This run uses the IHP SG13G2 PDK with a modified .lib file. The gates' delay, capacitance and power values were changed, so the results differ from those of the original IHP SG13G2. The other PDK files (.lef, .gds, wire RC) are unchanged.

**src/rtl/unpack_sched_pkg.sv**
```systemverilog
// rtl/unpack_sched_pkg.sv - shared state type and sizing helpers for the unpack scheduler
package unpack_sched_pkg;

  typedef enum logic {
    S_IDLE,
    S_DRAIN
  } state_e;

  function automatic int num_slices(input int in_w, input int out_w);
    return (in_w + out_w - 1) / out_w;
  endfunction

  function automatic int ch_width(input int n);
    return (n <= 2) ? 1 : $clog2(n);
  endfunction

endpackage

```
**src/rtl/rr_arbiter.sv**
```systemverilog
// rtl/rr_arbiter.sv - combinational round-robin arbiter with an optional sticky lock mask
// A requesting channel flagged in lock_hold wins outright; otherwise search upward from ptr.
module rr_arbiter
  import unpack_sched_pkg::*;
#(
  parameter  int NUM_CH = 4,
  localparam int CH_W   = ch_width(NUM_CH)
) (
  input  logic [NUM_CH-1:0] req,
  input  logic [CH_W-1:0]   ptr,
  input  logic [NUM_CH-1:0] lock_hold,
  output logic [NUM_CH-1:0] gnt,
  output logic [CH_W-1:0]   gnt_idx
);

  logic              found;
  logic [CH_W-1:0]   cidx;
  logic [NUM_CH-1:0] lock_hit;

  always_comb begin
    gnt      = '0;
    gnt_idx  = '0;
    found    = 1'b0;
    cidx     = '0;
    lock_hit = req & lock_hold;
    for (int i = 0; i < NUM_CH; i++) begin
      cidx = CH_W'(i);
      if (lock_hit[cidx] && !found) begin
        gnt[cidx] = 1'b1;
        gnt_idx   = cidx;
        found     = 1'b1;
      end
    end
    for (int o = 0; o < NUM_CH; o++) begin
      cidx = CH_W'((int'(ptr) + o) % NUM_CH);
      if (req[cidx] && !found) begin
        gnt[cidx] = 1'b1;
        gnt_idx   = cidx;
        found     = 1'b1;
      end
    end
  end

endmodule

```
**src/rtl/unpack_rr_scheduler.sv**
```systemverilog
// rtl/unpack_rr_scheduler.sv - round-robin shared IN_WIDTH->OUT_WIDTH unpacker, MSB-first slices
// Optional UNPACK_SCHED_LOCK_EN adds in_lock: a locked grant re-wins the next arbitration.
module unpack_rr_scheduler
  import unpack_sched_pkg::*;
#(
  parameter  int NUM_CH    = 4,
  parameter  int IN_WIDTH  = 32,
  parameter  int OUT_WIDTH = 7,
  localparam int CH_W      = ch_width(NUM_CH)
) (
  input  logic                       clk,
  input  logic                       rst_n,
  input  logic [NUM_CH-1:0]          cfg_chan_en,
  input  logic [NUM_CH-1:0]          in_valid,
  input  logic [NUM_CH*IN_WIDTH-1:0] in_data,
`ifdef UNPACK_SCHED_LOCK_EN
  input  logic [NUM_CH-1:0]          in_lock,
`endif
  output logic [NUM_CH-1:0]          in_ready,
  output logic                       out_valid,
  input  logic                       out_ready,
  output logic [OUT_WIDTH-1:0]       out_data,
  output logic [CH_W-1:0]            out_chan,
  output logic                       first_packet,
  output logic                       last_packet,
  output logic                       busy
);

  localparam int NSL   = num_slices(IN_WIDTH, OUT_WIDTH);
  localparam int SH_W  = NSL * OUT_WIDTH;
  localparam int PAD   = SH_W - IN_WIDTH;
  localparam int CNT_W = ch_width(NSL);

  state_e            state_q, state_d;
  logic [CNT_W-1:0]  cnt_q, cnt_d;
  logic [SH_W-1:0]   shreg_q, shreg_d;
  logic [CH_W-1:0]   chan_q, chan_d;
  logic [CH_W-1:0]   ptr_q, ptr_d;
  logic [NUM_CH-1:0] lock_mask_q, lock_mask_d;

  logic [NUM_CH-1:0]   eligible;
  logic [NUM_CH-1:0]   gnt;
  logic [CH_W-1:0]     gnt_idx;
  logic [NUM_CH-1:0]   lock_hold;
  logic [IN_WIDTH-1:0] word_sel;
  logic                fire;
  logic                last_slice;
  logic                can_arb;
  logic                take;
  logic [CH_W-1:0]     ptr_next;

  assign eligible   = in_valid & cfg_chan_en;
  assign busy       = (state_q == S_DRAIN);
  assign fire       = busy & out_ready;
  assign last_slice = (cnt_q == CNT_W'(NSL - 1));
  // Arbitration also runs on the last slice's handshake so words chain without a bubble.
  assign can_arb    = (state_q == S_IDLE) | (fire & last_slice);
  assign take       = can_arb & (|eligible);
  assign word_sel   = IN_WIDTH'(in_data >> (int'(gnt_idx) * IN_WIDTH));
  assign ptr_next   = (gnt_idx == CH_W'(NUM_CH - 1)) ? '0 : gnt_idx + 1'b1;

`ifdef UNPACK_SCHED_LOCK_EN
  assign lock_hold = lock_mask_q;
`else
  assign lock_hold = '0;
`endif

  rr_arbiter #(
    .NUM_CH (NUM_CH)
  ) u_arb (
    .req       (eligible),
    .ptr       (ptr_q),
    .lock_hold (lock_hold),
    .gnt       (gnt),
    .gnt_idx   (gnt_idx)
  );

  always_comb begin
    state_d     = state_q;
    cnt_d       = cnt_q;
    shreg_d     = shreg_q;
    chan_d      = chan_q;
    ptr_d       = ptr_q;
    lock_mask_d = lock_mask_q;
    in_ready    = can_arb ? gnt : '0;

    if (fire) begin
      if (last_slice) begin
        state_d = S_IDLE;
        cnt_d   = '0;
      end else begin
        cnt_d = cnt_q + 1'b1;
      end
      shreg_d = shreg_q << OUT_WIDTH;
    end

    if (take) begin
      state_d = S_DRAIN;
      cnt_d   = '0;
      // Left-justify the word so the short final slice is zero-padded in its LSBs.
      shreg_d = SH_W'(word_sel) << PAD;
      chan_d  = gnt_idx;
`ifdef UNPACK_SCHED_LOCK_EN
      if (in_lock[gnt_idx]) begin
        lock_mask_d = gnt;
      end else begin
        lock_mask_d = '0;
        ptr_d       = ptr_next;
      end
`else
      ptr_d = ptr_next;
`endif
    end
  end

  always_ff @(posedge clk or negedge rst_n) begin
    if (!rst_n) begin
      state_q     <= S_IDLE;
      cnt_q       <= '0;
      shreg_q     <= '0;
      chan_q      <= '0;
      ptr_q       <= '0;
      lock_mask_q <= '0;
    end else begin
      state_q     <= state_d;
      cnt_q       <= cnt_d;
      shreg_q     <= shreg_d;
      chan_q      <= chan_d;
      ptr_q       <= ptr_d;
      lock_mask_q <= lock_mask_d;
    end
  end

  assign out_valid    = busy;
  assign out_data     = busy ? shreg_q[SH_W-1 -: OUT_WIDTH] : '0;
  assign out_chan     = chan_q;
  assign first_packet = busy & (cnt_q == '0);
  assign last_packet  = busy & last_slice;

endmodule

```
**config.mk**
```make
export PLATFORM = ihp-sg13g2
export DESIGN_NAME = unpack_rr_scheduler
export DESIGN_NICKNAME = d
export VERILOG_FILES = /design/src/rtl/unpack_sched_pkg.sv /design/src/rtl/rr_arbiter.sv /design/src/rtl/unpack_rr_scheduler.sv
export SDC_FILE = /design/constraint.sdc
export NUM_CORES = 1
export LEC_CHECK = 0
export BUFFER_PORTS_ARGS = -buffer_cell sg13g2_buf_2
export CAP_MARGIN = 30
export CORE_MARGIN = 30
export CORE_UTILIZATION = 35
export CTS_CLUSTER_SIZE = 7
export DETAILED_ROUTE_END_ITERATION = 6
export LIB_FILES = /design/modified/sg13g2_stdcell_typ_1p20V_25C.lib
export PLACE_DENSITY_LB_ADDON = 0.15
export SLEW_MARGIN = 10
export SYNTH_ARGS = -nofsm -noshare
export SYNTH_HDL_FRONTEND = slang
export SYNTH_SLANG_ARGS = --single-unit
```
**constraint.sdc**
```tcl
create_clock -name clk -period 2.35 [get_ports clk]
set_clock_uncertainty 0.2 [all_clocks]
set_input_delay 0.235 -clock clk [delete_from_list [all_inputs] [get_ports clk]]
set_output_delay 0.235 -clock clk [all_outputs]
set_load 0.05 [all_outputs]
```
**ihp-sg13g2_excerpts/config.mk**
```make
# From ihp-sg13g2/config.mk (excerpt)
# A value set with ?= is a default, which the design's own settings replace.
export DONT_USE_CELLS += \
sg13g2_lgcp_1 \
sg13g2_sighold \
sg13g2_slgcp_1 \
sg13g2_dfrbp_2
export CORE_MARGIN ?= 17.5
export PLACE_DENSITY ?= 0.65
export MIN_ROUTING_LAYER    ?= Metal2
export MAX_ROUTING_LAYER    ?= Metal5
```
**ihp-sg13g2_excerpts/tech.lef**
```lef
# From ihp-sg13g2/lef/sg13g2_tech.lef (excerpt)
LAYER Metal2
  TYPE ROUTING ;
  DIRECTION VERTICAL ;
  PITCH 0.48 ;
  WIDTH 0.20 ;
END Metal2
LAYER Metal3
  TYPE ROUTING ;
  DIRECTION HORIZONTAL ;
  PITCH 0.42 ;
  WIDTH 0.20 ;
END Metal3
LAYER Metal4
  TYPE ROUTING ;
  DIRECTION VERTICAL ;
  PITCH 0.48 ;
  WIDTH 0.20 ;
END Metal4
LAYER Metal5
  TYPE ROUTING ;
  DIRECTION HORIZONTAL ;
  PITCH 0.42 ;
  WIDTH 0.20 ;
END Metal5
# From ihp-sg13g2/lef/sg13g2_stdcell.lef (excerpt)
SITE CoreSite
  CLASS CORE ;
  SIZE 0.48 BY 3.78 ;
END CoreSite
```
**ihp-sg13g2_excerpts/setRC.tcl**
```tcl
# From ihp-sg13g2/setRC.tcl (excerpt)
# kohm/um and pF/um, for estimates until the routed wires are extracted.
set_layer_rc -layer Metal2 -resistance 2.53519E-03 -capacitance 1.69121E-04
set_layer_rc -layer Metal3 -resistance 1.54329E-03 -capacitance 1.82832E-04
set_layer_rc -layer Metal4 -resistance 6.31424E-04 -capacitance 1.66454E-04
set_layer_rc -layer Metal5 -resistance 6.84051E-04 -capacitance 8.57431E-05
set_wire_rc -signal -resistance 2.07259E-03 -capacitance 1.73072E-04
set_wire_rc -clock -resistance 2.48603E-03 -capacitance 1.44812E-04
```
**ihp-sg13g2_excerpts/modified/cells.lib**
```liberty
/* modified .lib (not the original values) */
/* An excerpt, not the whole library; the values are the modified ones that the flow read. It holds,
   for a selection of cell families, the type with the most total area after synthesis (run 1). Some
   cells of the worst setup path after layout (run 1) are included. Delay tables are given for some
   arcs of that path, cut to the rows and columns near its slews and loads. Of an arc's conditions,
   only those that set its delay on the path are kept. Further tables are examples, with their first
   few index points only. Everything else is left out. */
/* /design/modified/sg13g2_stdcell_typ_1p20V_25C.lib (modified) */
library (sg13g2_stdcell_typ_1p20V_25C) {
  delay_model : table_lookup;
  capacitive_load_unit (1,pf);
  leakage_power_unit : "1pW";
  time_unit : "1ns";
  voltage_unit : "1V";
  input_threshold_pct_fall : 50;
  input_threshold_pct_rise : 50;
  nom_voltage : 1.2;
  output_threshold_pct_fall : 50;
  output_threshold_pct_rise : 50;
  slew_lower_threshold_pct_fall : 20;
  slew_lower_threshold_pct_rise : 20;
  slew_upper_threshold_pct_fall : 80;
  slew_upper_threshold_pct_rise : 80;
  power_lut_template (POWER_7x7ds1) {
    variable_1 : input_transition_time;
    variable_2 : total_output_net_capacitance;
  }
  lu_table_template (TIMING_DELAY_7x7ds1) {
    variable_1 : input_net_transition;
    variable_2 : total_output_net_capacitance;
  }
  power_lut_template (passive_POWER_7x1ds1) {
    variable_1 : input_transition_time;
  }
  cell (sg13g2_a221oi_1) {
    area : 14.5152;
    pin (Y) {
      direction : "output";
      function : "!((A1*A2)+(B1*B2)+C1)";
      timing () {
        related_pin : "A1";
        timing_sense : negative_unate;
        timing_type : combinational;
        when : "(A2 * B1 * !B2 * !C1)";
        cell_rise (TIMING_DELAY_7x7ds1) {
          index_1 ("0.0186, 0.0966, 0.174");
          index_2 ("0.001, 0.0234, 0.039");
          values ( \
            "0.137759, 0.396482, 0.573948", \
            "0.174327, 0.435762, 0.61367", \
            "0.199706, 0.465371, 0.643657" \
          );
        }
      }
    }
    pin (A1) {
      direction : "input";
      capacitance : 0.00278856;
      rise_capacitance : 0.00276477;
      fall_capacitance : 0.00281234;
    }
    pin (A2) {
      direction : "input";
      capacitance : 0.00282232;
      rise_capacitance : 0.00286771;
      fall_capacitance : 0.00277694;
    }
    pin (B1) {
      direction : "input";
      capacitance : 0.00274906;
      rise_capacitance : 0.00274124;
      fall_capacitance : 0.00275688;
    }
    pin (B2) {
      direction : "input";
      capacitance : 0.00283935;
      rise_capacitance : 0.00290013;
      fall_capacitance : 0.00277858;
    }
    pin (C1) {
      direction : "input";
      capacitance : 0.00268455;
      rise_capacitance : 0.00275737;
      fall_capacitance : 0.00261172;
    }
  }
  cell (sg13g2_a22oi_1) {
    area : 10.8486;
    cell_leakage_power : 116.647;
    pin (Y) {
      direction : "output";
      function : "!((A1*A2)+(B1*B2))";
    }
    pin (A1) {
      direction : "input";
      capacitance : 0.00291739;
      rise_capacitance : 0.00289574;
      fall_capacitance : 0.00293905;
    }
    pin (A2) {
      direction : "input";
      capacitance : 0.00290995;
      rise_capacitance : 0.00295824;
      fall_capacitance : 0.00286167;
    }
    pin (B1) {
      direction : "input";
      capacitance : 0.0028556;
      rise_capacitance : 0.00298455;
      fall_capacitance : 0.00272666;
    }
    pin (B2) {
      direction : "input";
      capacitance : 0.00283447;
      rise_capacitance : 0.00289406;
      fall_capacitance : 0.00277488;
    }
  }
  cell (sg13g2_and2_1) {
    area : 9.072;
    cell_leakage_power : 60.5484;
    pin (X) {
      direction : "output";
      function : "(A*B)";
      timing () {
        related_pin : "A";
        timing_sense : positive_unate;
        timing_type : combinational;
        cell_rise (TIMING_DELAY_7x7ds1) {
          index_1 ("0.0966, 0.174, 0.3294, 0.6408");
          index_2 ("0.001, 0.0234");
          values ( \
            "0.154625, 0.264145", \
            "0.187789, 0.298606", \
            "0.234662, 0.350058", \
            "0.297162, 0.42396" \
          );
        }
      }
    }
    pin (A) {
      direction : "input";
      capacitance : 0.00211032;
      rise_capacitance : 0.00211183;
      fall_capacitance : 0.00210881;
    }
    pin (B) {
      direction : "input";
      capacitance : 0.00210498;
      rise_capacitance : 0.00214928;
      fall_capacitance : 0.00206067;
    }
  }
  cell (sg13g2_and3_2) {
    area : 12.7008;
    pin (X) {
      direction : "output";
      function : "(A*B*C)";
      timing () {
        related_pin : "C";
        timing_sense : positive_unate;
        timing_type : combinational;
        cell_fall (TIMING_DELAY_7x7ds1) {
          index_1 ("0.0186, 0.0966");
          index_2 ("0.001, 0.0468");
          values ( \
            "0.128691, 0.233927", \
            "0.192896, 0.299289" \
          );
        }
      }
    }
    pin (A) {
      direction : "input";
      capacitance : 0.0021202;
      rise_capacitance : 0.00211711;
      fall_capacitance : 0.0021233;
    }
    pin (B) {
      direction : "input";
      capacitance : 0.00209489;
      rise_capacitance : 0.00213379;
      fall_capacitance : 0.00205598;
    }
    pin (C) {
      direction : "input";
      capacitance : 0.00209811;
      rise_capacitance : 0.00214635;
      fall_capacitance : 0.00204987;
    }
  }
  cell (sg13g2_buf_1) {
    area : 7.2576;
    pin (X) {
      direction : "output";
      function : "A";
      timing () {
        related_pin : "A";
        timing_sense : positive_unate;
        timing_type : combinational;
        cell_rise (TIMING_DELAY_7x7ds1) {
          index_1 ("0.0966, 0.174");
          index_2 ("0.039, 0.0648, 0.108");
          values ( \
            "0.196733, 0.269984, 0.392724", \
            "0.21863, 0.292005, 0.414581" \
          );
        }
      }
    }
    pin (A) {
      direction : "input";
      capacitance : 0.00217285;
      rise_capacitance : 0.00220102;
      fall_capacitance : 0.00214469;
    }
  }
  cell (sg13g2_buf_2) {
    area : 9.072;
    pin (X) {
      direction : "output";
      function : "A";
      timing () {
        related_pin : "A";
        timing_sense : positive_unate;
        timing_type : combinational;
        cell_rise (TIMING_DELAY_7x7ds1) {
          index_1 ("0.0186, 0.0966, 0.174");
          index_2 ("0.001, 0.0468, 0.078");
          values ( \
            "0.0571897, 0.128726, 0.173366", \
            "0.0953786, 0.168017, 0.212609", \
            "0.120088, 0.194238, 0.238897" \
          );
        }
      }
    }
    pin (A) {
      direction : "input";
      capacitance : 0.00251449;
      rise_capacitance : 0.00255648;
      fall_capacitance : 0.0024725;
    }
  }
  cell (sg13g2_buf_8) {
    area : 23.5872;
    cell_leakage_power : 339.418;
    pin (X) {
      direction : "output";
      function : "A";
    }
    pin (A) {
      direction : "input";
      capacitance : 0.00822315;
      rise_capacitance : 0.0083605;
      fall_capacitance : 0.00808581;
    }
  }
  cell (sg13g2_dfrbpq_1) {
    area : 48.9888;
    cell_leakage_power : 260.363;
    pin (Q) {
      direction : "output";
      function : "IQ";
      timing () {
        related_pin : "CLK";
        timing_sense : non_unate;
        timing_type : rising_edge;
        cell_fall (TIMING_DELAY_7x7ds1) {
          index_1 ("0.0186, 0.0966, 0.174");
          index_2 ("0.0234, 0.039");
          values ( \
            "0.2133, 0.248606", \
            "0.25179, 0.287235", \
            "0.277549, 0.312955" \
          );
        }
      }
    }
    pin (CLK) {
      direction : "input";
      capacitance : 0.00307434;
      rise_capacitance : 0.00329598;
      fall_capacitance : 0.00281577;
      internal_power () {
        rise_power (passive_POWER_7x1ds1) {
          index_1 ("0.0186, 0.0966");
          values ( \
            "0.0133666, 0.0128992" \
          );
        }
      }
    }
    pin (D) {
      direction : "input";
      capacitance : 0.00157578;
      rise_capacitance : 0.00156458;
      fall_capacitance : 0.00158699;
    }
    pin (RESET_B) {
      direction : "input";
      capacitance : 0.00564619;
      rise_capacitance : 0.00565721;
      fall_capacitance : 0.005637;
    }
    ff (IQ,IQN) {
      clear : "RESET_B'";
      clocked_on : "CLK";
      next_state : "D";
    }
  }
  cell (sg13g2_inv_1) {
    area : 5.4432;
    cell_leakage_power : 30.2415;
    pin (Y) {
      direction : "output";
      function : "!(A)";
      timing () {
        related_pin : "A";
        timing_sense : negative_unate;
        timing_type : combinational;
        cell_rise (TIMING_DELAY_7x7ds1) {
          index_1 ("0.0186, 0.0966, 0.174");
          index_2 ("0.001, 0.0234, 0.039");
          values ( \
            "0.0193308, 0.0798031, 0.120449", \
            "0.0374434, 0.119736, 0.162001", \
            "0.0464917, 0.151368, 0.198563" \
          );
        }
      }
    }
    pin (A) {
      direction : "input";
      capacitance : 0.00217926;
      rise_capacitance : 0.00221859;
      fall_capacitance : 0.00213994;
    }
  }
  cell (sg13g2_mux2_1) {
    area : 18.144;
    cell_leakage_power : 128.096;
    pin (X) {
      direction : "output";
      function : "(!S*A0)+(S*A1)";
      timing () {
        related_pin : "A0";
        timing_sense : positive_unate;
        timing_type : combinational;
        cell_rise (TIMING_DELAY_7x7ds1) {
          index_1 ("0.0186, 0.0966, 0.174");
          index_2 ("0.001, 0.0234");
          values ( \
            "0.129863, 0.245946", \
            "0.188239, 0.304869", \
            "0.227963, 0.346061" \
          );
        }
      }
      internal_power () {
        related_pin : "S";
        rise_power (POWER_7x7ds1) {
          index_1 ("0.0186, 0.0966");
          index_2 ("0.001, 0.0234, 0.039");
          values ( \
            "0.00934907, 0.00974109, 0.00976942", \
            "0.00925499, 0.00962713, 0.00968728" \
          );
        }
      }
    }
    pin (A0) {
      direction : "input";
      capacitance : 0.00289177;
      rise_capacitance : 0.00293593;
      fall_capacitance : 0.0028476;
    }
    pin (A1) {
      direction : "input";
      capacitance : 0.00299999;
      rise_capacitance : 0.00304398;
      fall_capacitance : 0.00295601;
    }
    pin (S) {
      direction : "input";
      capacitance : 0.00525232;
      rise_capacitance : 0.00530045;
      fall_capacitance : 0.00520419;
    }
  }
  cell (sg13g2_nand2_1) {
    area : 7.2576;
    cell_leakage_power : 51.9972;
    pin (Y) {
      direction : "output";
      function : "!(A*B)";
      timing () {
        related_pin : "A";
        timing_sense : negative_unate;
        timing_type : combinational;
        cell_rise (TIMING_DELAY_7x7ds1) {
          index_1 ("0.0186, 0.0966, 0.174");
          index_2 ("0.001, 0.0234, 0.039");
          values ( \
            "0.0243083, 0.0929405, 0.139203", \
            "0.046765, 0.138579, 0.186491", \
            "0.0579719, 0.17474, 0.228374" \
          );
        }
      }
      internal_power () {
        related_pin : "B";
        rise_power (POWER_7x7ds1) {
          index_1 ("0.0186, 0.0966");
          index_2 ("0.001, 0.0234");
          values ( \
            "0.00201406, 0.00216639", \
            "0.00185655, 0.00202584" \
          );
        }
      }
    }
    pin (A) {
      direction : "input";
      capacitance : 0.00256848;
      rise_capacitance : 0.0026056;
      fall_capacitance : 0.00253136;
    }
    pin (B) {
      direction : "input";
      capacitance : 0.00265053;
      rise_capacitance : 0.00275547;
      fall_capacitance : 0.00254558;
    }
  }
  cell (sg13g2_nor2_1) {
    area : 7.2576;
    cell_leakage_power : 33.9986;
    pin (Y) {
      direction : "output";
      function : "!(A+B)";
      timing () {
        related_pin : "A";
        timing_sense : negative_unate;
        timing_type : combinational;
        cell_rise (TIMING_DELAY_7x7ds1) {
          index_1 ("0.0186, 0.0966, 0.174");
          index_2 ("0.001, 0.0234");
          values ( \
            "0.0390115, 0.160813", \
            "0.0610179, 0.189757", \
            "0.0729752, 0.215012" \
          );
        }
      }
    }
    pin (A) {
      direction : "input";
      capacitance : 0.00301027;
      rise_capacitance : 0.00298206;
      fall_capacitance : 0.00303849;
    }
    pin (B) {
      direction : "input";
      capacitance : 0.00288987;
      rise_capacitance : 0.00296284;
      fall_capacitance : 0.00281689;
    }
  }
  cell (sg13g2_o21ai_1) {
    area : 9.072;
    cell_leakage_power : 60.7872;
    pin (Y) {
      direction : "output";
      function : "!((A1+A2)*B1)";
      timing () {
        related_pin : "A1";
        timing_sense : negative_unate;
        timing_type : combinational;
        cell_rise (TIMING_DELAY_7x7ds1) {
          index_1 ("0.0186, 0.0966, 0.174");
          index_2 ("0.001, 0.0234");
          values ( \
            "0.0614942, 0.205737", \
            "0.0877204, 0.235549", \
            "0.104773, 0.261064" \
          );
        }
      }
    }
    pin (A1) {
      direction : "input";
      capacitance : 0.00286582;
      rise_capacitance : 0.00294455;
      fall_capacitance : 0.00278708;
    }
    pin (A2) {
      direction : "input";
      capacitance : 0.00283951;
      rise_capacitance : 0.00299841;
      fall_capacitance : 0.00268061;
    }
    pin (B1) {
      direction : "input";
      capacitance : 0.00272819;
      rise_capacitance : 0.00280468;
      fall_capacitance : 0.00265169;
    }
  }
  cell (sg13g2_or2_1) {
    area : 9.072;
    cell_leakage_power : 55.1496;
    pin (X) {
      direction : "output";
      function : "(A+B)";
      timing () {
        related_pin : "A";
        timing_sense : positive_unate;
        timing_type : combinational;
        cell_rise (TIMING_DELAY_7x7ds1) {
          index_1 ("0.0186, 0.0966");
          index_2 ("0.001, 0.0234");
          values ( \
            "0.064258, 0.139469", \
            "0.106625, 0.182432" \
          );
        }
      }
    }
    pin (A) {
      direction : "input";
      capacitance : 0.00269094;
      rise_capacitance : 0.00268064;
      fall_capacitance : 0.00270123;
    }
    pin (B) {
      direction : "input";
      capacitance : 0.00250386;
      rise_capacitance : 0.00256037;
      fall_capacitance : 0.00244734;
    }
  }
}
```
The following results are with the modified .lib, not the original.
# [The excerpt's cells in the synthesized netlist (run 1)]
[synth_cell_usage] cell="dfrbpq_1" n=40 area_um2=1959.6
[synth_cell_usage] cell="mux2_1" n=58 area_um2=1052.4
[synth_cell_usage] cell="nand2_1" n=54 area_um2=391.9
[synth_cell_usage] cell="and2_1" n=26 area_um2=235.9
[synth_cell_usage] cell="a22oi_1" n=19 area_um2=206.1
[synth_cell_usage] cell="o21ai_1" n=21 area_um2=190.5
[synth_cell_usage] cell="buf_8" n=8 area_um2=188.7
[synth_cell_usage] cell="nor2_1" n=26 area_um2=188.7
[synth_cell_usage] cell="a221oi_1" n=10 area_um2=145.2
[synth_cell_usage] cell="buf_1" n=7 area_um2=50.8
[synth_cell_usage] cell="buf_2" n=5 area_um2=45.4
[synth_cell_usage] cell="inv_1" n=8 area_um2=43.5
[synth_cell_usage] cell="and3_2" n=2 area_um2=25.4
[synth_cell_usage] cell="or2_1" n=1 area_um2=9.1
[synth_cell_usage] cell="other types (17)" n=76 area_um2=1074.1
[synth_cell_usage] cell="total" n=361 area_um2=5807.2

# [Worst setup path after layout (run 1), arc by arc]
# Loads are pin plus wire capacitance. Wire resistance can move a delay away from a plain table lookup.
[layout_launch] kind="register to output" launch_clock_arrival_ns=0.2305
[layout_arcs] cell="dfrbpq_1" arc="CLK->Q" edge_in_out="rise->fall" input_wire_delay_ns=0.0000 input_transition_ns=0.0451 fanout=8 load_cap_pF=0.0273 cell_delay_ns=0.2349 out_arrival_ns=0.4654
[layout_arcs] cell="and3_2" arc="C->X" edge_in_out="fall->fall" input_wire_delay_ns=0.0003 input_transition_ns=0.0910 fanout=2 load_cap_pF=0.0089 cell_delay_ns=0.2065 out_arrival_ns=0.6722
[layout_arcs] cell="a221oi_1" arc="A1->Y" edge_in_out="fall->rise" input_wire_delay_ns=0.0001 input_transition_ns=0.0493 fanout=1 load_cap_pF=0.0047 cell_delay_ns=0.1948 out_arrival_ns=0.8671
[layout_arcs] cell="buf_2" arc="A->X" edge_in_out="rise->rise" input_wire_delay_ns=0.0000 input_transition_ns=0.1681 fanout=2 load_cap_pF=0.0142 cell_delay_ns=0.1395 out_arrival_ns=1.0066
[layout_arcs] cell="buf_2" arc="A->X" edge_in_out="rise->rise" input_wire_delay_ns=0.0003 input_transition_ns=0.0456 fanout=7 load_cap_pF=0.0475 cell_delay_ns=0.1420 out_arrival_ns=1.1490
[layout_arcs] cell="buf_1" arc="A->X" edge_in_out="rise->rise" input_wire_delay_ns=0.0025 input_transition_ns=0.1054 fanout=7 load_cap_pF=0.0419 cell_delay_ns=0.2070 out_arrival_ns=1.3585
[layout_arcs] cell="and2_1" arc="A->X" edge_in_out="rise->rise" input_wire_delay_ns=0.0004 input_transition_ns=0.1793 fanout=1 load_cap_pF=0.0034 cell_delay_ns=0.2013 out_arrival_ns=1.5602
[layout_arcs] cell="buf_2" arc="A->X" edge_in_out="rise->rise" input_wire_delay_ns=0.0000 input_transition_ns=0.0520 fanout=1 load_cap_pF=0.0576 cell_delay_ns=0.1601 out_arrival_ns=1.7203
[layout_capture] arrival_time_ns=1.7217 required_ns=1.9150 setup_slack_ns=0.1933

The following results are with the modified .lib, not the original.
==> results of run 1 <==
## power by group through the flow
stage | logic [mW] | registers (mW) | clock network, mW
6_report | 1.13 | 1.73 | 0.265
2_1_floorplan | 0.888 | 1.71 | 0
3_5_place_dp | 1.14 | 1.75 | 0
3_3_place_gp | 1.13 | 1.75 | 0
4_1_cts | 1.15 | 1.73 | 0.275
5_1_grt | 1.24 | 1.76 | 0.306
## registers in the layout, indices dropped and copies added, names as in the netlist
register and count:
busy 1, cnt_q 3, out_chan 2, ptr_q 2, shreg_q 32
## layout by cell type (no fill, tap or decap), types with 2 or more instances in the layout
cell type,n
mux2_1,58
nand2_1,54
o21ai_1,21
dfrbpq_1,40
mux4_1,3
buf_4,9
a22oi_1,19
buf_1,33
nor3_1,10
and3_1,9
nor2_2,2
nand2b_1,2
a21o_1,4
buf_2,161
a21oi_1,8
nor4_2,7
and2_1,26
nor2_1,26
nor2b_1,4
nand4_1,11
nand3b_1,2
inv_1,8
a221oi_1,10
and3_2,2
## layer usage
| layer | up-vias | GRT usage |
|---|---|---|
| Metal5 | - | 0 |
| Metal4 | 0 | 0 |
| Metal3 | 34 | 0.1008 |
| Metal2 | 1385 | 0.1649 |
| Metal1 | 1679 | - |
## worst min-delay path by stage
stage                            start                      end  slack [ps]  cells past startpoint
6_report                         rst_n  shreg_q[28]$_DFFE_PN0P_          60                      1
5_1_grt                          rst_n  shreg_q[28]$_DFFE_PN0P_          40                      1
4_1_cts                          rst_n   shreg_q[9]$_DFFE_PN0P_          60                      1
3_5_place_dp   shreg_q[34]$_DFFE_PN0P_  shreg_q[34]$_DFFE_PN0P_         120                      2
3_3_place_gp   shreg_q[32]$_DFFE_PN0P_  shreg_q[32]$_DFFE_PN0P_         120                      2
2_1_floorplan  shreg_q[11]$_DFFE_PN0P_  shreg_q[11]$_DFFE_PN0P_         100                      2
## layout make-up
cell class                 instances  area share
multi-input combinational        283      0.4610
sequential                        40      0.2727
timing repair buffer             196      0.2421
clock buffer                       9     0.01818
inverter                           8    0.006059
## kinds of logic after synthesis
family,after synthesis
simple gates,160
compound gates,62
mux,61
flops,40
buf+inv,38
## what timing repair did
item	4_1_cts	5_1_grt
gates resized for setup	0	0
setup endpoints to repair	0	1
setup buffers	0	1
hold endpoints to repair	2	0
hold buffers	1	0
## stage by stage
stage                     power [mW]  utilization  instance area, um2  hold WS (ps)  std cells
after floorplan                2.597            -                5808         103.6        361
after global placement         2.877       0.4269                7031         118.3        525
after detailed placement       2.890       0.4269                7031         119.4        525
after CTS                      3.154       0.4358                7178         56.86        535
after global routing           3.308       0.4363                7187         38.55        536
final                          3.127       0.4363                7187         61.93        536
## worst reg2reg max path: cells and delay by family, from the launching register on
kind,cells,stage delay (ps)
buffers and inverters,3,520
multiplexers,1,370
AO/OA/AOI/OAI,2,310
AND/OR/NAND/NOR,2,270
flip-flops,1,230
==> flow_summary.yaml, run 1 <==
synthesis:
  synth_cell_types: 31
  synth_most_common_cell: "mux2_1"
  syn_avg_cell_area_um2: 16.09
  yosysTopAreaCell: "dfrbpq_1"
  synth-seq-cells: 40
  muxShareOfSynthArea: 0.2009
  synth-simple-area-share: 0.2550
  synthTopCellsByArea: "dfrbpq_1, mux2_1, nand2_1"
  synth_top_area_share: 0.3374
  synthFlopType: "dfrbpq_1"
  synthCells: 361
  syn-num-nets: 500
  synth-xor-area-share: 0
  synth-seq-area-share: 0.3374
  synthTopCellsByCount: "mux2_1, nand2_1, dfrbpq_1"
  synth_compound_area_frac: 0.1145
  synth_comb_area_leader: "simple AND/OR/NAND/NOR gates"
  yosys_warnings: 1
  netlist_area_um2: 5808
sta:
  report.final.slew_viol_count: 0
  fin_crit_ps: 2157
  setup_viol: 0
  fin_crit_sh: 0.9178
  setup_slack_ps: 193.3
  tns_ps: 0
  rsz0062_at_grt: "false"
  max_clock_freq_mhz: 463.7
  slew_headroom: 0.8763
  worst_slew_pin_slew_ps: 310.3
  hold_violations: 0
  drv_fanout: 0
power_and_ir_drop:
  internal_power_mw: 2.223
  p_seq_frac: 0.554
  power_density_nw_per_um2: 435.1
  p_comb_frac: 0.361
  ir_drop_mv: 3.364
  swShare: 0.2890
  pwr-share-clk: 0.085
  switchingPower_mw: 0.9038
  p_leak_nw: 285.7
placed_design:
  io_buffer_count: 155
  pre_cts_slack_ps: 227.1
  gp_congestion: 0.5670
  dp_hpwl_mm: 15.06
grt:
  antenna_found_initial: 0
  overflow: 0
  grt_pass1_wl_mm: 25.50
  grt_use_total: 0.06469
  grt_max_degree: 9
  grt_pass1_vias: 3512
layout:
  seqCellArea_um2: 1960
  layout-drive-gt1-share: 0.3433
  fill_cells: 1087
  final_nets: 677
  num_antenna_cells: 0
  multi_input_area_um2: 3313
  synthToLayoutAreaGrowth_pct: 23.74
critical_path:
  worstReg2RegEnd: "shreg_q[4]$_DFFE_PN0P_"
  critPathMaxFanout: 8
  worst-path-buf-inv: 4
  crit_arrival_ps: 1720
  r2r-start: "ptr_q[1]$_DFFE_PN0P_"
  crit_path_end: "in_ready[3]"
  path_class: "flip-flop to output port"
  rrSetupSlack_ps: 330
  crit_top_cell: "buf_2"
  start_kind: "flip-flop"
  cp_slowest_cell: "dfrbpq_1"
  required_ps: 1910
  reg2regPathDepth: 8
  worst_path_largest_cell_delay_ps: 230
  critPathTopFamily: "buffers and inverters"
  endpoint_kind: "output port"
  worstSetupStartpoint: "ptr_q[1]$_DFFE_PN0P_"
  crit_cells: 7
  crit_chain: "and3_2, a221oi_1, buf_2, buf_2, buf_1, and2_1, buf_2"
floorplan:
  die_x_um: 188.8
  start_util: 0.3526
  ios: 156
  die_area_um2: 35650
  rows: 34
  tap-cell-count: 0
  core_um2: 16470
  dieHeight_um: 188.8
route:
  drt_wl_total_mm: 17.29
  drc: 0
  wire_per_inst_um: 32.25
  drt-metal2-wl_mm: 9.606
  viasPerCell: 5.780
  ant_nets: 0
  vias: 3098
  highest_layer: "Metal4"
  firstDrtPassIters: 4
  dr.first_iter.drc_count: 133
  wl_metal3_mm: 7.519
  dr_wl_metal4_um: 159
clock_network:
  clock_latency_ps: 230
  cts_tree: "done"
  clkSlewWorstSetupHoldPaths_ps: 50
  cts_made_buffers: 9
  cts_max_level: 3
  numClockSinks: 40
  clk_path_buf_depth: 2
  root_buffer: "buf_4"
outcome:
  status: "finished, final reports clean"
worst_hold_path:
  worstHoldPathType: "input pin to asynchronous set/reset pin"
flow_run:
  max-cap-violations: 0
(Power assumes the default switching activity.)
==> inputs of run 2 (changes only) <==
--- a/config.mk
+++ b/config.mk
@@ -7,6 +7,7 @@
 export LEC_CHECK = 0
 export BUFFER_PORTS_ARGS = -buffer_cell sg13g2_buf_2
 export CAP_MARGIN = 30
+export CORE_ASPECT_RATIO = 0.9
 export CORE_MARGIN = 30
 export CORE_UTILIZATION = 35
 export CTS_CLUSTER_SIZE = 7
The following results are with the modified .lib, not the original.
==> run 2 against run 1 <==
Effect of this change: flip-flop and latch count did not move; critical path depth did not move; utilization rose by 0.28 points; largest power group unchanged; global-route usage rose by 0.16 points; combinational power barely moved; highest routed layer unchanged; final cell count rose by 0.19%; register-to-register slack got worse by 50 ps; worst hold slack got worse by 28 ps; critical endpoint unchanged; clock-buffer cell count did not move; critical path type unchanged.
==> flow_summary.yaml, run 2 (synthesis gave the netlist of run 1 again) <==
route:
  viasPerCell: 5.886
  wire_per_inst_um: 33.92
  drt_wl_total_mm: 18.22
  ant_nets: 0
  dr.first_iter.drc_count: 102
  firstDrtPassIters: 4
  drc: 0
  vias: 3161
power_and_ir_drop:
  power_density_nw_per_um2: 436.5
  p_leak_nw: 288.0
  ir_drop_mv: 5.878
clock_network:
  cts_tree: "done"
  root_buffer: "buf_4"
  clk_path_buf_depth: 2
  cts_max_level: 3
  clkSlewWorstSetupHoldPaths_ps: 40
  numClockSinks: 40
  clock_latency_ps: 240
  ctsResizeCount: 0
  cts_made_buffers: 9
floorplan:
  tap-cell-count: 0
  rows: 32
  dieHeight_um: 182.2
  core_um2: 16370
  die_area_um2: 35670
  start_util: 0.3547
  die_x_um: 195.8
  ios: 156
sta:
  setup_viol: 0
  report.final.slew_viol_count: 0
  hold_violations: 0
  fin_crit_sh: 0.9059
  tns_ps: 0
  drv_fanout: 0
  worst_slew_pin_slew_ps: 351.9
  rsz0062_at_grt: "false"
  fin_crit_ps: 2129
  slew_headroom: 0.8597
  max_clock_freq_mhz: 469.8
grt:
  overflow: 0
  grt_use_total: 0.06627
  grt_pass1_wl_mm: 26.07
  grt_pass1_vias: 3384
  antenna_found_initial: 0
  grt_max_degree: 9
layout:
  fill_cells: 1023
  layout-drive-gt1-share: 0.3426
  finish.utilization: 0.4392
  layout_commonest_cell: "buf_2"
  largest_reg_flops: 32
  top_register: "shreg_q"
  final_nets: 678
  synthToLayoutAreaGrowth_pct: 23.81
  layout_common_cells: "buf_2, mux2_1, nand2_1, dfrbpq_1, buf_1"
  num_antenna_cells: 0
  reg_top3: "shreg_q (32), cnt_q (3)"
critical_path:
  crit_arrival_ps: 1690
  worst_path_largest_cell_delay_ps: 250
  required_ps: 1910
  critPathMaxFanout: 8
  reg2regPathDepth: 7
  cp_slowest_cell: "dfrbpq_1"
  crit_chain: "and3_2, a221oi_1, buf_4, buf_4, buf_1, and2_1, buf_2"
  endpoint_kind: "output port"
  crit_top_cell: "buf_4"
  path_class: "flip-flop to output port"
  start_kind: "flip-flop"
worst_hold_path:
  worstHoldPathType: "input pin to asynchronous set/reset pin"
placed_design:
  gp_congestion: 0.5748
  io_buffer_count: 155
  dp_hpwl_mm: 15.49
flow_run:
  max-cap-violations: 0
outcome:
  status: "finished, final reports clean"
## run 2: cell count changes in the layout (fill, tap and decap cells not counted)
cell	delta
buf_1	+1
buf_4	+2
buf_8	-1
buf_2	-1
## run 2: layout make-up
class	count	area (um2)	share of cell area
flip-flops and latches	40	1960	0.2725
clock buffers	9	130.6	0.01817
repair buffers	197	1744	0.2425
inverters	8	43.55	0.006056
multi-input cells	283	3313	0.4608
## run 2: final timing paths
kind                                            to               startpoint  slack [ps]
setup / recovery                       in_ready[3]     ptr_q[1]$_DFFE_PN0P_         220
hold / removal             shreg_q[32]$_DFFE_PN0P_                    rst_n          30
setup reg to reg           shreg_q[30]$_DFFE_PN0P_     ptr_q[1]$_DFFE_PN0P_         280
hold reg to reg            shreg_q[32]$_DFFE_PN0P_  shreg_q[32]$_DFFE_PN0P_         140
max in group asynchronous   shreg_q[8]$_DFFE_PN0P_                    rst_n        1370
min in group clk           shreg_q[32]$_DFFE_PN0P_  shreg_q[32]$_DFFE_PN0P_         140
## run 2: through the flow
stage	instance area [um2]	setup slack [ps]	instances	hold slack (ps)	power [mW]
2_1_floorplan	5808	599.2	361	103.6	2.597
3_3_place_gp	7044	307.1	527	120.5	2.863
3_5_place_dp	7044	254.3	527	121.5	2.882
4_1_cts	7190	174.8	537	21.19	3.161
5_1_grt	7190	45.31	537	16.70	3.292
6_report	7190	221.2	537	33.64	3.139
## run 2: worst max-delay path: cells and delay by family, from the launching register on
family	cells	cell delay, ps
buffers and inverters	4	590
AND/OR/NAND/NOR	2	370
flip-flops	1	250
AO/OA/AOI/OAI	1	250
## run 2: where the power goes
group / internal, mW / switching, mW
clock network: 0.110 / 0.168
logic: 0.519 / 0.613
registers: 1.59 / 0.134
## run 2: routing by layer
metal | vias to the layer above | routed length (um) | part of all wire | track usage
Metal2 | 1437 | 10280 | 0.56 | 0.1721
Metal3 | 46 | 7718 | 0.42 | 0.1010
Metal5 | - | 0 | 0 | 0
Metal4 | 0 | 219 | 0.012 | 0
Metal1 | 1678 | - | - | -
## run 2: timing repair
| action | 4_1_cts | 5_1_grt |
|---|---|---|
| setup buffers | 0 | 0 |
| endpoints found under the hold margin | 2 | 0 |
| endpoints found under the setup margin | 0 | 0 |
| hold buffers | 1 | 0 |
==> inputs of run 3 (changes only) <==
--- a/config.mk
+++ b/config.mk
@@ -5,7 +5,7 @@
 export SDC_FILE = /design/constraint.sdc
 export NUM_CORES = 1
 export LEC_CHECK = 0
-export BUFFER_PORTS_ARGS = -buffer_cell sg13g2_buf_2
+export BUFFER_PORTS_ARGS = -buffer_cell sg13g2_buf_1
 export CAP_MARGIN = 30
 export CORE_ASPECT_RATIO = 0.9
 export CORE_MARGIN = 30
The following results are with the modified .lib, not the original.
==> run 3 against run 2 <==
Effect of this change: sequential power about the same; first-iteration DRC count grew 47%; non-clock buffer count is 2 higher.
==> flow_summary.yaml, run 3 (synthesis gave the netlist of run 1 again) <==
layout:
  instances_no_fill: 539
  seqCellArea_um2: 1960
  finish.utilization: 0.4223
  top_register: "shreg_q"
  multi_input_area_um2: 3313
  num_antenna_cells: 0
  layout_common_cells: "buf_1, mux2_1, nand2_1, dfrbpq_1"
  largest_reg_flops: 32
  reg_top3: "shreg_q (32), cnt_q (3)"
  layout_commonest_cell: "buf_1"
  fill_cells: 1054
  synthToLayoutAreaGrowth_pct: 19.06
  final_area_um2: 6915
  layout-drive-gt1-share: 0.05009
  final_nets: 680
power_and_ir_drop:
  power_density_nw_per_um2: 446.5
  ir_drop_mv: 5.033
  p_leak_nw: 289.1
  p_total_mw: 3.087
grt:
  overflow: 0
  grt_use_total: 0.06416
  antenna_found_initial: 0
  grt_pass1_vias: 3399
  grt_max_degree: 9
  grt_pass1_wl_mm: 25.29
clock_network:
  cts_tree: "done"
  clk_path_buf_depth: 2
  clkSlewWorstSetupHoldPaths_ps: 40
  clock_latency_ps: 230
  hold_buffers: 0
  root_buffer: "buf_4"
  cts_max_level: 3
  cts_made_buffers: 9
  numClockSinks: 40
critical_path:
  required_ps: 1910
  rrSetupSlack_ps: 230
  r2r-start: "ptr_q[1]$_DFFE_PN0P_"
  cp_slowest_cell: "and3_2"
  reg2regPathDepth: 8
  worstReg2RegEnd: "shreg_q[29]$_DFFE_PN0P_"
  critPathTopFamily: "simple AND/OR/NAND/NOR gates"
  endpoint_kind: "output port"
  crit_chain: "and3_2, nor3_1, o21ai_1, buf_8, buf_1, nor2b_2, and2_1, buf_1"
  worstSetupStartpoint: "ptr_q[1]$_DFFE_PN0P_"
  start_kind: "flip-flop"
  crit_path_end: "in_ready[3]"
  path_class: "flip-flop to output port"
  crit_arrival_ps: 1760
  crit_cells: 8
  critPathMaxFanout: 8
  worst_path_largest_cell_delay_ps: 290
  worst-path-buf-inv: 3
  crit_top_cell: "buf_1"
route:
  vias: 3136
  viasPerCell: 5.818
  drc: 0
  dr.first_iter.drc_count: 150
  wire_per_inst_um: 32.10
  firstDrtPassIters: 4
  ant_nets: 0
  drt_wl_total_mm: 17.30
placed_design:
  gp_congestion: 0.5751
  postPlaceCellArea_um2: 6753
  placed_cells: 526
  io_buffer_count: 155
  pre_cts_slack_ps: 167.1
  dp_hpwl_mm: 14.93
sta:
  max_clock_freq_mhz: 455.1
  report.final.slew_viol_count: 0
  hold_violations: 0
  setup_viol: 0
  fin_crit_sh: 0.9350
  setup_slack_ps: 152.8
  fin_crit_ps: 2197
  tns_ps: 0
  drv_fanout: 0
  worst_slew_pin_slew_ps: 300.2
  rsz0062_at_grt: "false"
  whs_ps: 50.38
  slew_headroom: 0.8803
floorplan:
  ios: 156
  tap-cell-count: 0
  core_um2: 16370
  die_x_um: 195.8
  die_area_um2: 35670
  dieHeight_um: 182.2
  rows: 32
  start_util: 0.3547
flow_run:
  max-cap-violations: 0
outcome:
  status: "finished, final reports clean"
worst_hold_path:
  worstHoldPathType: "input pin to flip-flop"
[run 3: cell type report]
class                           instances  share of cell area
Clock buffer                            9             0.01889
Inverter                                8            0.006298
Multi-Input combinational cell        283              0.4791
Sequential cell                        40              0.2834
Timing Repair Buffer                  199              0.2123
[run 3: per-layer routing]
| layer | up-vias | global-route usage | wire [um] |
|---|---|---|---|
| Metal1 | 1689 | - | - |
| Metal2 | 1405 | 0.1601 | 9493 |
| Metal3 | 42 | 0.1028 | 7547 |
| Metal4 | 0 | 0 | 259 |
| Metal5 | - | 0 | 0 |
[run 3: report_power, final]
part | internal (mW) | switching [mW] | total (mW)
Clock | 0.110 | 0.158 | 0.268
Combinational | 0.485 | 0.608 | 1.09
Sequential | 1.59 | 0.131 | 1.73
Total | 2.19 | 0.898 | 3.09
[run 3: worst min path at each step]
stage	startpoint	endpoint	depth (start not counted)
detailed placement	shreg_q[13]$_DFFE_PN0P_	shreg_q[13]$_DFFE_PN0P_	2
global route	out_ready	cnt_q[1]$_DFFE_PN0P_	3
finish	out_ready	cnt_q[1]$_DFFE_PN0P_	3
floorplan	shreg_q[11]$_DFFE_PN0P_	shreg_q[11]$_DFFE_PN0P_	2
CTS	out_ready	cnt_q[1]$_DFFE_PN0P_	3
global placement	shreg_q[29]$_DFFE_PN0P_	shreg_q[29]$_DFFE_PN0P_	2
[run 3: repair_timing]
action	in CTS	in global routing
setup buffers	0	4
pin swaps	1	1
setup endpoints to repair	1	1
hold endpoints to repair	0	0
gates resized for setup	0	1
[run 3: worst min-delay path, stage by stage]
cell and delay [ps]:
buf_1 110, nand4_1 60, o21ai_1 40
